===== src/rtl/vldrdy_join_n.sv =====
// N-channel valid/ready join: per-channel FIFOs feed one registered, lock-step output beat.
// Optional synchronous flush port is enabled by defining VLDRDY_JOIN_FLUSH_EN.
module vldrdy_join_n #(
  parameter int unsigned NCH   = 2,
  parameter int unsigned DW    = 8,
  parameter int unsigned DEPTH = 2
) (
  input  logic              i_clk,
  input  logic              i_rst,
  input  logic [NCH-1:0]    i_valid,
  output logic [NCH-1:0]    i_ready,
  input  logic [NCH*DW-1:0] i_data,
  output logic              o_valid,
  input  logic              o_ready,
  output logic [NCH*DW-1:0] o_data
`ifdef VLDRDY_JOIN_FLUSH_EN
  ,
  input  logic              i_flush
`endif
);

  localparam int unsigned AW = $clog2(DEPTH);
  localparam int unsigned PW = AW + 1;

  logic [DW-1:0]     mem    [NCH][DEPTH];
  logic [PW-1:0]     wr_ptr [NCH];
  logic [PW-1:0]     rd_ptr [NCH];
  logic [PW-1:0]     wr_nxt [NCH];
  logic [PW-1:0]     rd_nxt [NCH];
  logic [NCH-1:0]    push;
  logic [NCH-1:0]    empty;
  logic [NCH-1:0]    full_nxt;
  logic [NCH*DW-1:0] head;
  logic              all_avail;
  logic              pop;
  logic              flush;

`ifdef VLDRDY_JOIN_FLUSH_EN
  assign flush = i_flush;
`else
  assign flush = 1'b0;
`endif

  // Join decision and next-pointer state; i_ready is derived from next-cycle fullness.
  always_comb begin
    all_avail = 1'b1;
    push      = '0;
    empty     = '0;
    full_nxt  = '0;
    head      = '0;
    for (int k = 0; k < NCH; k++) begin
      empty[k] = (wr_ptr[k] == rd_ptr[k]);
      if (empty[k]) all_avail = 1'b0;
      push[k] = i_valid[k] & i_ready[k];
      head[k*DW +: DW] = mem[k][rd_ptr[k][AW-1:0]];
    end
    pop = all_avail & (~o_valid | o_ready);
    for (int k = 0; k < NCH; k++) begin
      wr_nxt[k]   = wr_ptr[k] + PW'(push[k]);
      rd_nxt[k]   = rd_ptr[k] + PW'(pop);
      full_nxt[k] = (wr_nxt[k][PW-1] != rd_nxt[k][PW-1]) &&
                    (wr_nxt[k][AW-1:0] == rd_nxt[k][AW-1:0]);
    end
  end

  // Storage needs no reset: pointers alone define what is valid.
  always_ff @(posedge i_clk) begin
    for (int k = 0; k < NCH; k++) begin
      if (push[k] && !flush) mem[k][wr_ptr[k][AW-1:0]] <= i_data[k*DW +: DW];
    end
  end

  always_ff @(posedge i_clk or posedge i_rst) begin
    if (i_rst) begin
      for (int k = 0; k < NCH; k++) begin
        wr_ptr[k] <= '0;
        rd_ptr[k] <= '0;
      end
      i_ready <= '0;
      o_valid <= 1'b0;
      o_data  <= '0;
    end else if (flush) begin
      for (int k = 0; k < NCH; k++) begin
        wr_ptr[k] <= '0;
        rd_ptr[k] <= '0;
      end
      i_ready <= '1;
      o_valid <= 1'b0;
    end else begin
      for (int k = 0; k < NCH; k++) begin
        wr_ptr[k]  <= wr_nxt[k];
        rd_ptr[k]  <= rd_nxt[k];
        i_ready[k] <= ~full_nxt[k];
      end
      if (pop) begin
        o_valid <= 1'b1;
        o_data  <= head;
      end else if (o_ready) begin
        o_valid <= 1'b0;
      end
    end
  end

endmodule


===== config.mk =====
export PLATFORM = ihp-sg13g2
export DESIGN_NAME = vldrdy_join_n
export DESIGN_NICKNAME = d
export VERILOG_FILES = /design/src/rtl/vldrdy_join_n.sv
export SDC_FILE = /design/constraint.sdc
export NUM_CORES = 1
export LEC_CHECK = 0
export BUFFER_PORTS_ARGS = -buffer_cell sg13g2_buf_4
export CELL_PAD_IN_SITES_DETAIL_PLACEMENT = 1
export CELL_PAD_IN_SITES_GLOBAL_PLACEMENT = 2
export CORE_ASPECT_RATIO = 0.7
export CORE_MARGIN = 17
export CORE_UTILIZATION = 36
export DETAILED_ROUTE_END_ITERATION = 8
export PLACE_DENSITY_LB_ADDON = 0.1
export SETUP_SLACK_MARGIN = 0.1
export SYNTH_ARGS = -nofsm -noshare
export SYNTH_HDL_FRONTEND = slang
export SYNTH_SLANG_ARGS = --single-unit

===== constraint.sdc =====
create_clock -name i_clk -period 1.2 [get_ports i_clk]
set_clock_uncertainty 0.05 [all_clocks]
set_input_delay 0.06 -clock i_clk [delete_from_list [all_inputs] [get_ports i_clk]]
set_output_delay 0.06 -clock i_clk [all_outputs]
set_load 0.005 [all_outputs]

==> metrics.txt, run 1 <==
Hold Startpoint=rd_ptr[1]; count of cell types in the netlist=23; failing checks=max-fanout violations, negative setup slack; fmax=825 MHz; Floorplan Core Area=12400 um2; post-synth top area share=61.1%; Die Width=171 um; ys flop type=dfrbpq_1; nature of the critical path endpoint=flip-flop; most frequent cell after synthesis=dfrbpq_1; largest net degree at the start of global routing=17; Wirelength per Cell=23.5 um; Ant. Diodes=0; Worst-Skew Late Latency=0.33 ns; area growth from synthesis to layout=45.0%; Nets=376; critical path startpoint=wr_ptr[3]; Slew Viols, Final=0; DRT Metal2 WL=4210 um; filler instances=763; pins over their fanout limit=1; height of the chip=130 um; Post-synth top cells=dfrbpq_1 (59), mux2_1 (34), a21oi_1 (33); routed wl Metal3=4430 um; fraction of layout cells with a size suffix above 1=27.2%; port bufs=39; vias in the first global route=2195; post-placement cell count=300; initial antenna violation count=0; Row Count=24; Mapped Area=4730 um2; IO Pins=40; WL Metal4=0 um; dpl hpwl=6140 um; CP Class=reg2reg; htree depth=4; Yosys warnings=1; vias per cell=5.14; Non-Filler Instances=368; first-iteration detailed-routing DRC count=47; Seq/Total Area, Yosys=61.1%; CP max FO=6; largest area contributor in the netlist=dfrbpq_1; max_slew headroom=89.9%; Storage cell area=2900 um2; Worst Hold Class=reg2reg; total gr overflow=0; CTS clock-pin slew for the worst setup and hold paths=0.03 ns; CTS tree=built; Starting Density=38.3%; worst setup margin=-0.0126 ns; top routing layer used=Metal3; Tmin final=1.21 ns; RePlAce Congestion=0.469; via count=1890; Avg Cell Area, Syn=22.2 um2; DRC=0; unrepaired setup endpoints after global routing=true; max_cap viols=0; largest cells by area after synthesis=dfrbpq_1 (61%), mux2_1 (13%), a21oi_1 (6.3%); CTS Buf Count=17; overall routing resource usage=5.53%; Critical Path RT=1.36 ns; die area=22200 um2; multi-input logic area=1730 um2; clock sinks=59; #FFs+latches synth=59; status=complete, but fails checks; n_taps=0; period utilization=101%; # setup viols final=2; CTS Buffer Depth=2; CP Data Arrival Time=1.37 ns; synthesized instance count=213; worst reg2reg startpoint=wr_ptr[3]; First-pass DRT Iterations=2; global-route wire length before repair=13500 um; Post-DRT Antenna Nets=0; worst slew pin tran=0.254 ns; Startpoint Class=flip-flop; Clock Root Buffer=buf_4; final hold vios=0; drt total wl=8650 um
==> flip-flops by register name, summed over array words and instances, names as in the netlist <==
register and count:
o_valid 1, wr_ptr 4, mem 32, o_data 16
i_ready 2, rd_ptr 4
==> worst max-delay path, cell delays in order, from the launching register on <==
cell      delay, ns
dfrbpq_1       0.19
xnor2_1        0.12
a221oi_1       0.18
buf_1          0.13
buf_8          0.08
xor2_1         0.07
a221oi_1       0.15
mux2_1         0.13
==> path summary, 6_finish.rpt <==
check	end	slack, ns	depth (start not counted)
max in group asynchronous	o_data[8]	0.40	4
min in group asynchronous	o_data[1]	0.37	3
worst max register to register	i_ready[0]	-0.01	7
worst min register to register	rd_ptr[1]	0.24	1
worst min-delay path	rd_ptr[1]	0.24	1
worst max-delay path	i_ready[0]	-0.01	7
==> metal layers <==
layer,vias up,track usage (%)
Metal1,1040,-
Metal3,0,11.1
Metal4,0,0
Metal2,850,10.9
Metal5,-,0
==> final cells by class <==
class / instances / share of cell area [%]
Clock buffer: 27 / 6.77
Clock inverter: 5 / 0.396
Inverter: 2 / 0.159
Multi-Input combinational cell: 139 / 25.1
Sequential cell: 59 / 42.2
Tie cell: 32 / 3.38
Timing Repair Buffer: 104 / 22.0
==> cells by family (layout without fill, tap and decap cells) <==
kind of cell	after synthesis	in the layout	share of synthesized area, %
buffers and inverters	14	138	4.22
flip-flops	59	59	61.1
multiplexers	34	34	13.0
other	1	32	0.153
AND/OR/NAND/NOR	52	52	9.24
XOR/XNOR	15	15	4.60
AO/OA/AOI/OAI	38	38	7.70
==> stage by stage <==
stage	area [um2]	utilization, %	TNS, ns	setup WS (ns)	hold slack (ns)
3_3_place_gp	5620	45.4	0	0.0466	0.209
2_1_floorplan	4960	-	0	0.0792	0.139
5_1_grt	6870	55.5	-0.549	-0.125	0.230
6_report	6870	55.5	-0.0136	-0.0126	0.238
4_1_cts	6550	53.0	0	0.00505	0.240
3_5_place_dp	5620	45.4	0	0.00350	0.209
==> repair_timing <==
| item | CTS | global route |
|---|---|---|
| endpoints found under the hold margin | 40 | 0 |
| setup buffers | 7 | 9 |
| hold buffers | 20 | 0 |
| endpoints found under the setup margin | 17 | 42 |
| pin swaps | 0 | 9 |
| resized for setup | 9 | 32 |
==> layout by cell type (no fill, tap or decap), types with 2 or more instances in the layout <==
cell and count:
nand2_2 3, dlygate4sd3_1 20, a22oi_1 2, nor2b_1 19, buf_16 4, nor2_1 7, a21oi_1 26, buf_1 37
nand3_1 2, inv_1 7, nand2_1 2, nor2_2 13, buf_4 42, a21oi_2 7, dfrbpq_2 3, tiehi 32
xnor2_1 11, a221oi_1 3, dfrbpq_1 56, buf_2 5, xor2_1 4, mux2_1 34, buf_8 23, nor3_1 3
Power of run 1 is not shown: default switching activity piles up to over one toggle a cycle in this logic, so the estimate is an artifact.
==> run 2, diff against run 1 <==
--- a/config.mk
+++ b/config.mk
@@ -5,13 +5,13 @@
 export SDC_FILE = /design/constraint.sdc
 export NUM_CORES = 1
 export LEC_CHECK = 0
-export BUFFER_PORTS_ARGS = -buffer_cell sg13g2_buf_4
 export CELL_PAD_IN_SITES_DETAIL_PLACEMENT = 1
 export CELL_PAD_IN_SITES_GLOBAL_PLACEMENT = 2
-export CORE_ASPECT_RATIO = 0.7
+export CORE_ASPECT_RATIO = 1.1
 export CORE_MARGIN = 17
-export CORE_UTILIZATION = 36
+export CORE_UTILIZATION = 39
 export DETAILED_ROUTE_END_ITERATION = 8
+export DONT_BUFFER_PORTS = 1
 export PLACE_DENSITY_LB_ADDON = 0.1
 export SETUP_SLACK_MARGIN = 0.1
 export SYNTH_ARGS = -nofsm -noshare
==> run 2 against run 1 <==
Against the previous run:
- the run still ends with max-fanout violations, negative setup slack unresolved
- global-route usage is 0.55 points higher
- routed wire length is 3.8% lower
- worst hold slack worse by 0.22 ns
- register-to-register slack hardly changed
- first-iteration DRC count is 79% higher
- count of clock-buffer cells in the layout stayed put
- cell count is 13% lower
- via count is 6.9% lower
- flip-flop and latch count stayed put
- utilization is 4.9 points lower
- sequential share of layout area is 6.1 points higher
- non-clock buffer count is 49 lower
- highest routed layer is now Metal4
==> metrics.txt, run 2 (synthesis gave the netlist of run 1 again) <==
clock sinks=59; port bufs=0; pre-CTS setup slack=-0.0736 ns; Tmin final=1.23 ns; unrepaired setup endpoints after global routing=true; DRT Metal2 WL=4850 um; global-route wire length before repair=13400 um; post-route design area=6000 um2; commonest non-fill, non-tap cell in the layout=dfrbpq_1; routed wl Metal3=3260 um; die area=20800 um2; Wirelength per Cell=26.1 um; first-iteration detailed-routing DRC count=84; First-pass DRT Iterations=4; nature of the critical path endpoint=flip-flop; Die Width=139 um; DRC=0; # setup viols final=8; Starting Density=39.9%; worst slew pin tran=0.240 ns; final hold vios=0; TNS Setup=-0.112 ns; multi-input logic area=1690 um2; chain of cells forming the critical path=xnor2_1 > a221oi_1 > buf_2 > buf_2 > buf_8 > buf_16 > nor2_2 > a21oi_1; Startpoint Class=flip-flop; largest net degree at the start of global routing=17; vias per cell=5.52; Row Count=30; via count=1760; area growth from synthesis to layout=26.8%; Critical Path RT=1.35 ns; status=complete, but fails checks; CTS Buffer Depth=2; Nets=327; worst setup margin=-0.0257 ns; most frequent CP cell=buf_2; htree depth=4; Storage cell area=2900 um2; filler instances=754; CTS Buf Count=17; CP max stage cell=a221oi_1; height of the chip=150 um; WL Metal4=204 um; n_taps=0; overall routing resource usage=6.08%; period utilization=102%; Max stage delay on crit path=0.22 ns; most frequent cells in the layout=dfrbpq_1 (54), mux2_1 (34), tiehi (32); WHS=0.0130 ns; fraction of layout cells with a size suffix above 1=16.0%; CP Class=reg2reg; max_slew headroom=90.4%; fmax=816 MHz; max reg flops=32; RePlAce Congestion=0.475; Slew Viols, Final=0; Post-DRT Antenna Nets=0; Clock Root Buffer=buf_4; Floorplan Core Area=11900 um2; Ant. Diodes=0; drt total wl=8320 um; max_cap viols=0; Worst Hold Class=in2async; CTS clock-pin slew for the worst setup and hold paths=0.03 ns; CTS tree=built; Worst-Skew Late Latency=0.33 ns; CP Data Arrival Time=1.38 ns; initial antenna violation count=0; total gr overflow=0; Cell Area, Placed=5020 um2; IO Pins=40; buffers and inverters on the worst path=4; dpl hpwl=6120 um; CP max FO=8; CP top delay family=buffers and inverters; failing checks=max-fanout violations, negative setup slack; pins over their fanout limit=1; vias in the first global route=1996
## run 2: changes by cell type in the layout (fill, tap and decap cells not counted), moves of 2 or more
| cell | delta |
|---|---|
| buf_4 | -40 |
| buf_1 | -6 |
| nor2_1 | +6 |
| nor2_2 | -6 |
| buf_2 | +5 |
| a21oi_1 | +4 |
| a21oi_2 | -4 |
| buf_8 | -4 |
| buf_16 | -3 |
| dfrbpq_1 | -2 |
| dfrbpq_2 | +2 |
## run 2: area by class of cell
class                   instances  area share (%)
clock inverters                 5           0.453
inverters                       2           0.181
repair buffers                 55            11.4
multi-input cells             139            28.1
tie cells                      32            3.87
clock buffers                  27            7.74
flip-flops and latches         59            48.3
## run 2: final timing paths
check / start / endpoint / slack [ns] / cells past startpoint
max: rd_ptr[3] / o_data[2] / -0.03 / 8
min: i_rst / o_data[11] / 0.01 / 2
max reg2reg: rd_ptr[3] / o_data[2] / -0.03 / 8
min reg2reg: rd_ptr[1] / rd_ptr[1] / 0.24 / 1
max in group asynchronous: i_rst / o_data[2] / 0.94 / 2
min in group i_clk: i_valid[0] / wr_ptr[3] / 0.01 / 3
## run 2: per-stage QoR
step | std cells | utilization, %
final | 319 | 50.6
after global routing | 319 | 50.6
after CTS | 317 | 50.3
after detailed placement | 260 | 42.3
after global placement | 260 | 42.3
after floorplan | 244 | -
## run 2: what timing repair did
item | in CTS | in global routing
hold endpoints to repair | 37 | 0
setup endpoints to repair | 22 | 36
setup buffers | 6 | 2
resized for setup | 21 | 6
hold buffers | 19 | 0
pin swaps | 3 | 5
## run 2: routing by layer
metal   up-vias  global-route usage [%]  part of all wire (%)
Metal1      946                       -                     -
Metal2      777                    16.9                    58
Metal3       37                    8.58                    39
Metal4        0                       0                   2.5
Metal5        -                       0                     0
Power of run 2 is left out for the same reason.
